[src/rtl/pilha_parametrizada.sv]
// Parametrised LIFO stack with registered top-of-stack, occupancy count and sticky error flags.
// Optional almost_full output is enabled by defining PILHA_ALMOST_FULL_EN.
module pilha_parametrizada #(
    parameter int unsigned WIDTH    = 4,
    parameter int unsigned DEPTH    = 10,
    parameter int unsigned AF_LEVEL = DEPTH - 1
) (
    input  logic                       clk_i,
    input  logic                       rst_ni,
    input  logic                       push_i,
    input  logic                       pop_i,
    input  logic                       clear_err_i,
    input  logic [WIDTH-1:0]           data_in_i,
    output logic [WIDTH-1:0]           data_out_o,
    output logic [$clog2(DEPTH+1)-1:0] count_o,
    output logic                       full_o,
    output logic                       empty_o,
    output logic                       overflow_o,
    output logic                       underflow_o
`ifdef PILHA_ALMOST_FULL_EN
    ,
    output logic                       almost_full_o
`endif
);

    localparam int unsigned CW = $clog2(DEPTH + 1);
    localparam int unsigned AW = $clog2(DEPTH);
    localparam logic [CW-1:0] DEPTH_CNT = CW'(DEPTH);

    logic [WIDTH-1:0] mem_q [DEPTH];
    logic [CW-1:0]    count_q, count_d;
    logic [WIDTH-1:0] data_out_q, data_out_d;
    logic             overflow_q, overflow_d;
    logic             underflow_q, underflow_d;
    logic             ovf_set, udf_set;
    logic             wr_en;
    logic [AW-1:0]    wr_idx;
    logic [AW-1:0]    top_idx, next_idx, below_idx;
    logic             full, empty;

    assign full  = (count_q == DEPTH_CNT);
    assign empty = (count_q == '0);

    // Index wrap on the out-of-range cases is harmless: those paths never use them.
    assign top_idx   = AW'(count_q - CW'(1));
    assign next_idx  = AW'(count_q);
    assign below_idx = AW'(count_q - CW'(2));

    always_comb begin
        count_d    = count_q;
        data_out_d = data_out_q;
        wr_en      = 1'b0;
        wr_idx     = top_idx;
        ovf_set    = 1'b0;
        udf_set    = 1'b0;

        if (push_i && pop_i) begin
            wr_en      = 1'b1;
            data_out_d = data_in_i;
            if (empty) begin
                wr_idx  = '0;
                count_d = CW'(1);
                udf_set = 1'b1;
            end else begin
                wr_idx = top_idx;
            end
        end else if (push_i) begin
            if (full) begin
                ovf_set = 1'b1;
            end else begin
                wr_en      = 1'b1;
                wr_idx     = next_idx;
                count_d    = count_q + CW'(1);
                data_out_d = data_in_i;
            end
        end else if (pop_i) begin
            if (empty) begin
                udf_set = 1'b1;
            end else begin
                count_d    = count_q - CW'(1);
                data_out_d = (count_q == CW'(1)) ? '0 : mem_q[below_idx];
            end
        end

        // Set wins over a simultaneous clear.
        overflow_d  = (overflow_q & ~clear_err_i) | ovf_set;
        underflow_d = (underflow_q & ~clear_err_i) | udf_set;
    end

    always_ff @(posedge clk_i) begin
        if (wr_en) begin
            mem_q[wr_idx] <= data_in_i;
        end
    end

    always_ff @(posedge clk_i or negedge rst_ni) begin
        if (!rst_ni) begin
            count_q     <= '0;
            data_out_q  <= '0;
            overflow_q  <= 1'b0;
            underflow_q <= 1'b0;
        end else begin
            count_q     <= count_d;
            data_out_q  <= data_out_d;
            overflow_q  <= overflow_d;
            underflow_q <= underflow_d;
        end
    end

    assign data_out_o  = data_out_q;
    assign count_o     = count_q;
    assign full_o      = full;
    assign empty_o     = empty;
    assign overflow_o  = overflow_q;
    assign underflow_o = underflow_q;

`ifdef PILHA_ALMOST_FULL_EN
    localparam logic [CW-1:0] AF_CNT = CW'(AF_LEVEL);

    logic almost_full_q;

    always_ff @(posedge clk_i or negedge rst_ni) begin
        if (!rst_ni) begin
            almost_full_q <= 1'b0;
        end else begin
            almost_full_q <= (count_d >= AF_CNT);
        end
    end

    assign almost_full_o = almost_full_q;
`else
    logic unused_af_level;
    assign unused_af_level = ^AF_LEVEL;
`endif

endmodule

[config.mk]
export PLATFORM = asap7
export DESIGN_NAME = pilha_parametrizada
export DESIGN_NICKNAME = d
export VERILOG_FILES = /design/src/rtl/pilha_parametrizada.sv
export SDC_FILE = /design/constraint.sdc
export NUM_CORES = 1
export LEC_CHECK = 0
export BUFFER_PORTS_ARGS = -buffer_cell BUFx2_ASAP7_75t_R
export CORE_UTILIZATION = 25
export CORNER = WC
export DETAILED_ROUTE_END_ITERATION = 12
export PLACE_DENSITY = 0.53
export SLEW_MARGIN = 20
export SYNTH_ARGS = -nofsm -noshare
export SYNTH_HDL_FRONTEND = slang
export SYNTH_SLANG_ARGS = --single-unit
[constraint.sdc]
# times in ps, capacitances in fF
create_clock -name clk_i -period 790 [get_ports clk_i]
set_clock_uncertainty 20 [all_clocks]
set_input_delay 237 -clock clk_i [delete_from_list [all_inputs] [get_ports clk_i]]
set_output_delay 237 -clock clk_i [all_outputs]
set_load 3 [all_outputs]
==> results.tsv, run 1 <==
metric	value	unit
status	complete, no violations	
fin_crit_sh	0.8318	
switching_share	0.3615	
portBuffers	20	
diodes	0	
crit_chain	OR3x1 -> INVx1 -> BUFx2	
grt_max_degree	27	
maxCapViolCount	0	
drc_errors	0	
hold_ws	63.44	ps
grt_overflow	0	
power_density	7421	nW/um^2
critPathSlowestCell	DFFASRHQNx1	
tightest_slew	208.8	ps
max_freq	1522	MHz
crit_path_end_kind	output pin	
pre_cts_slack	180.2	ps
place_congestion	0.5652	
endpoint	full_o	
clock_power_share	0.097	
grt_pass1_wl	1246	um
min_period	657.1	ps
io-pin-count	21	
final_util	0.2772	
wirelength	790	um
maxSlewViolCount	0	
numCtsBuffers	5	
clk_pin_slew	42	ps
ys_seq_elements	50	
worstPathRequired	533	ps
area_growth	7.857	%
worstPathArrival	400	ps
drt-m2-wl	363	um
power_frac_seq	0.399	
worstHoldPathCells	1	
viasPerCell	6.453	
hold_viol_final	0	
track_usage	0.04702	
ff2ff_setup_slack	260	ps
rsz0062_at_grt	false	
clkSinkCount	50	
postRouteAntennaNets	0	
dr.pass1.iters	4	
p_leak	428.3	nW
hp-class	flip-flop to flip-flop	
die_y	14.46	um
synth-seq-area-share	0.3985	
yosysTopAreaCell	DFFHQNx1	
critPathLaunchType	flip-flop	
cts-root-buf	BUFx4	
die-width	14.46	um
reg2reg_to	data_out_o[1]$_DFFE_PN0P_	
dp_hpwl	541.5	um
ir_worst_vdd	0.001201	V
rows	45	
m3_length	361	um
slew_headroom	0.3474	
cts_hold_buf	0	
vias	2594	
p_int	0.1978	mW
yosysTopAreaCellShare	0.3008	
postCtsSetupRepairBufs	0	
core-area	150.9	sq um
finalSetupViolCount	0	
fin_tns_setup	0	ps
htreeDepth	2	
syn_inst	296	
path_max_fanout	15	
cp-startpoint	count_o[3]$_DFFE_PN0P_	
pwr-share-comb	0.505	
layout-drive-gt1-share	0.3365	
worstSetupPathType	flip-flop to output pin	
p_sw	0.1122	mW
netlist_area	38.78	sq um
first_iter_violations	39	
cts_tree	built	
ys_warn_count	1	
slowest_delay	175	ps
cts_resized	0	
wl_per_cell	1.965	um
start_util	0.2570	
fill_cells	699	
ys_types	38	
synthTopCellsByArea	DFFHQNx1, DFFASRHQNx1, OA21x2	
clkLatencyLatePin	84	ps
dieArea	208.9	sq um
syn_avg_cell_area	0.1310	sq um
reg2reg_depth	7	
m4_length	55	um
cts_buffer_depth	2	
layout_setup_ws	132.9	ps
grt_pass1_vias	2370	
reg2reg_from	count_o[1]$_DFFE_PN0P_	
nNetsFinal	320	
flip-flops by register name (all words and copies together) (netlist names):
name / flops
count_o: 4
overflow_o: 1
mem_q: 40
underflow_o: 1
data_out_o: 4
power groups by stage:
| stage | registers, mW | clock network [mW] | logic, mW |
|---|---|---|---|
| global placement | 0.127 | 0 | 0.156 |
| detailed placement | 0.126 | 0 | 0.156 |
| CTS | 0.124 | 0.0308 | 0.157 |
| finish | 0.124 | 0.0300 | 0.157 |
| floorplan | 0.121 | 0 | 0.149 |
| global route | 0.126 | 0.0326 | 0.165 |
metal layers:
metal  vias up  track usage  share of wire
M7           -            0              0
M6           0            0              0
M5           0     0.008644          0.011
M4          13      0.01754          0.070
M3         117      0.08900           0.46
M2        1438       0.1138           0.46
M1        1026            -              -
cells in the final DEF (no fill, tap or decap), types with 2 or more instances in the layout:
master       synthesis  layout
AND2x2              10      10
AND3x1              11      11
AO21x1              29      29
AO221x1              4       4
AOI22x1              3       3
BUFx2               11      25
BUFx4                0       5
DFFASRHQNx1         10      10
DFFHQNx1            40      40
INVx1               16      16
INVx2                2       2
INVx3                1       2
NAND2x1             36      36
NOR2x1              18      18
OA211x2              9       9
OA21x2              36      36
OA22x2               2       2
OAI21x1              6       6
OAI22x1              2       2
OR2x2                8       8
OR3x1               11      11
OR4x1                4       4
TIEHIx1              1      10
XNOR2x2              2       2
per-stage QoR:
stage / instance area [sq um] / power, mW / instances
CTS: 41.83 / 0.3116 / 402
finish: 41.83 / 0.3104 / 402
floorplan: 39.18 / 0.2702 / 305
detailed placement: 41.10 / 0.2826 / 394
global placement: 41.10 / 0.2826 / 394
global route: 41.83 / 0.3229 / 402
critical path: cells and delay by family (launching register included):
family,cells,cell delay [ps]
flops,1,175
buf+inv,2,61
simple gates,1,78
Yosys cell counts (all sizes together):
| cell type | n |
|---|---|
| AOI211 | 1 |
| XNOR2 | 3 |
| OA22 | 2 |
| OR3 | 11 |
| OR2 | 8 |
| AO32 | 1 |
| OAI21 | 6 |
| TIEHI | 1 |
| AND3 | 11 |
| OA211 | 9 |
| AOI21 | 1 |
| AND2 | 11 |
| DFFHQN | 40 |
| DFFASRHQN | 10 |
| INV | 20 |
| OA21 | 36 |
| AO22 | 1 |
| AND4 | 1 |
| NOR2 | 18 |
| AOI22 | 3 |
| AO21 | 29 |
| AO221 | 5 |
| NAND2 | 36 |
| BUF | 24 |
| OAI22 | 2 |
| OR5 | 1 |
| OR4 | 4 |
| OA222 | 1 |
cells by family (layout without fill, tap and decap cells):
logic type,count (synthesis),in the layout,share of synthesized area
XOR/XNOR,3,3,0.01278
AO/OA/AOI/OAI,97,97,0.2692
buffers and inverters,44,51,0.08647
AND/OR/NAND/NOR,101,101,0.2320
flip-flops,50,50,0.3985
other,1,10,0.001128
layout make-up:
class / count / area (sq um) / area share
Tie cell: 10 / 0.4374 / 0.01046
Timing Repair Buffer: 23 / 1.677 / 0.04008
Multi-Input combinational cell: 201 / 19.93 / 0.4765
Sequential cell: 50 / 15.45 / 0.3695
Inverter: 20 / 0.9769 / 0.02335
Tap cell: 90 / 2.624 / 0.06274
Clock buffer: 7 / 0.6561 / 0.01568
Clock inverter: 1 / 0.07290 / 0.001743
worst min path at each step:
stage | to | slack [ps] | startpoint
2_1_floorplan | data_out_o[1]$_DFFE_PN0P_ | 60 | data_out_o[1]$_DFFE_PN0P_
3_3_place_gp | data_out_o[1]$_DFFE_PN0P_ | 63 | data_out_o[1]$_DFFE_PN0P_
3_5_place_dp | data_out_o[1]$_DFFE_PN0P_ | 65 | data_out_o[1]$_DFFE_PN0P_
4_1_cts | data_out_o[1]$_DFFE_PN0P_ | 64 | data_out_o[1]$_DFFE_PN0P_
5_1_grt | data_out_o[1]$_DFFE_PN0P_ | 68 | data_out_o[1]$_DFFE_PN0P_
6_report | data_out_o[1]$_DFFE_PN0P_ | 63 | data_out_o[1]$_DFFE_PN0P_
Note: power is estimated with default switching activity, not from simulation.
==> run 2, diff against run 1 <==
PLACE_DENSITY = 0.54   (was 0.53)
clock period = 551 ps   (was 790 ps; I/O delays follow)
==> run 2 against run 1 <==
Final area is 3.4% higher. Sequential cell count stayed put. Setup slack worse by 120 ps. Worst hold slack worse by 9.3 ps. Critical path type unchanged.
==> results.tsv, run 2 (synthesized netlist as in run 1, its figures left out) <==
metric	value	unit	change
status	complete, no violations		
switching_share	0.3543		-0.007189
wl_per_cell	2.010	um	+2.3%
viasPerCell	6.561		+1.7%
tightest_slew	183.4	ps	-25.44 ps
drc_errors	0		unchanged
largest_register_ffs	40		unchanged
worstPathArrival	352	ps	-48 ps
clkLatencyLatePin	84	ps	about the same
die-width	14.46	um	unchanged
hp-class	primary input to asynchronous set/reset pin		
clock_power_share	0.110		+0.013
placed_area	41.48	sq um	+0.92%
core-area	150.9	sq um	unchanged
portBuffers	20		unchanged
min_period	537.3	ps	
reg2reg_depth	7		unchanged
cp-startpoint	count_o[0]$_DFFE_PN0P_		
layoutNonFillerInstCount	412		+2.5%
ir_worst_vdd	0.001876	V	+56%
start_util	0.2570		unchanged
worstPathRequired	366	ps	-167 ps
rows	45		unchanged
fin_crit_sh	0.9750		
reg2reg_to	mem_q[7][1]$_DFFE_PP_		
wirelength	828	um	+4.8%
reg2reg_from	count_o[0]$_DFFE_PN0P_		
grt_max_degree	20		-26%
grt_overflow	0		unchanged
grt_pass1_wl	1296	um	+4.0%
final_cell_mix	DFFHQNx1, OA21x2, NAND2x1		
critPathLaunchType	flip-flop		
cts-root-buf	BUFx4		
dr.pass1.iters	3		-1
cts_tree	built		
nNetsFinal	330		+3.1%
first_iter_violations	73		+87%
io-pin-count	21		unchanged
clk_pin_slew	44	ps	+2 ps
power_density	10770	nW/um^2	+45%
maxSlewViolCount	0		unchanged
numCtsBuffers	5		unchanged
ff2ff_setup_slack	37	ps	-223 ps
postRouteAntennaNets	0		unchanged
regMostFlops	mem_q		
p_sw	0.1650	mW	+47%
dp_hpwl	565.9	um	+4.5%
dp_cells	398		+1.0%
die_y	14.46	um	unchanged
fin_tns_setup	0	ps	unchanged
p_leak	457.3	nW	+6.8%
power_frac_seq	0.371		-0.028
p_int	0.3002	mW	+52%
layout-drive-gt1-share	0.3602		+0.02371
cts_buffer_depth	2		unchanged
area_growth	11.50	%	
clkSinkCount	50		unchanged
max_freq	1861	MHz	
vias	2703		+4.2%
path_max_fanout	3		-12
track_usage	0.04867		+0.001649
cts_hold_buf	0		unchanged
maxCapViolCount	0		unchanged
hold_viol_final	0		unchanged
place_congestion	0.5610		-0.74%
finalSetupViolCount	0		unchanged
pwr-share-comb	0.519		+0.014
grt_pass1_vias	2481		+4.7%
final_area	43.24	sq um	+3.4%
worstSetupPathType	flip-flop to output pin		
diodes	0		unchanged
layout_commonest_cell	DFFHQNx1		
hold_ws	54.17	ps	-9.265 ps
htreeDepth	2		unchanged
slew_headroom	0.4268		+0.07949
crit_path_end_kind	output pin		
dieArea	208.9	sq um	unchanged
[run 2: cell types whose count changed in the layout (fill, tap and decap cells not counted)]
cell | previous run | this run
BUFx4 | 5 | 6
INVx2 | 2 | 1
BUFx3 | 0 | 1
BUFx4f | 0 | 2
NAND2x1 | 36 | 35
BUFx6f | 0 | 2
NAND2x2 | 0 | 1
BUFx10 | 0 | 1
BUFx2 | 25 | 27
BUFx8 | 0 | 2
[run 2: per-layer routing]
| metal | GRT usage | vias up | wire length, um |
|---|---|---|---|
| M1 | - | 1045 | - |
| M2 | 0.1179 | 1524 | 373 |
| M3 | 0.09742 | 121 | 396 |
| M4 | 0.01320 | 13 | 50 |
| M5 | 0.006680 | 0 | 8 |
| M6 | 0 | 0 | 0 |
| M7 | 0 | - | 0 |
[run 2: through the flow]
step | power, mW | utilization | setup WS (ps)
after floorplan | 0.3871 | - | 82.25
after global placement | 0.4074 | 0.2749 | 51.83
after detailed placement | 0.4078 | 0.2749 | 45.06
after CTS | 0.4642 | 0.2841 | -1.067
after global routing | 0.4845 | 0.2866 | -0.6140
final | 0.4657 | 0.2866 | 13.75
[run 2: worst max-delay path, stage by stage, from the launching register on]
cell,delay [ps]
DFFASRHQNx1,108
BUFx10,44
NAND2x2,13
OR3x1,48
INVx1,20
BUFx3,33
[run 2: final cells by class]
type / count / area (sq um)
well taps: 90 / 2.624
inverters: 20 / 0.9914
clock buffers: 8 / 0.9769
fillers: 677 / 107.7
multi-input cells: 201 / 19.99
tie cells: 10 / 0.4374
flip-flops and latches: 50 / 15.45
repair buffers: 33 / 2.770
[run 2: worst max-delay path by stage]
stage	to	slack (ps)	cells past startpoint
after floorplan	mem_q[5][1]$_DFFE_PP_	82	7
after global placement	mem_q[5][0]$_DFFE_PP_	52	7
after detailed placement	mem_q[5][2]$_DFFE_PP_	45	7
after CTS	full_o	-1	5
after global routing	full_o	-0.6	5
final	full_o	14	5
[run 2: repair_timing]
action	4_1_cts	5_1_grt
pin swaps	1	0
cloned	1	0
setup endpoints to repair	3	2
setup buffers	3	3
resized for setup	5	4
[run 2: power by group through the flow]
| stage | Combinational (mW) | Clock (mW) | Sequential (mW) |
|---|---|---|---|
| floorplan | 0.213 | 0 | 0.174 |
| finish | 0.241 | 0.0514 | 0.173 |
| global route | 0.254 | 0.0552 | 0.175 |
| detailed placement | 0.231 | 0 | 0.177 |
| global placement | 0.230 | 0 | 0.177 |
| CTS | 0.238 | 0.0525 | 0.174 |
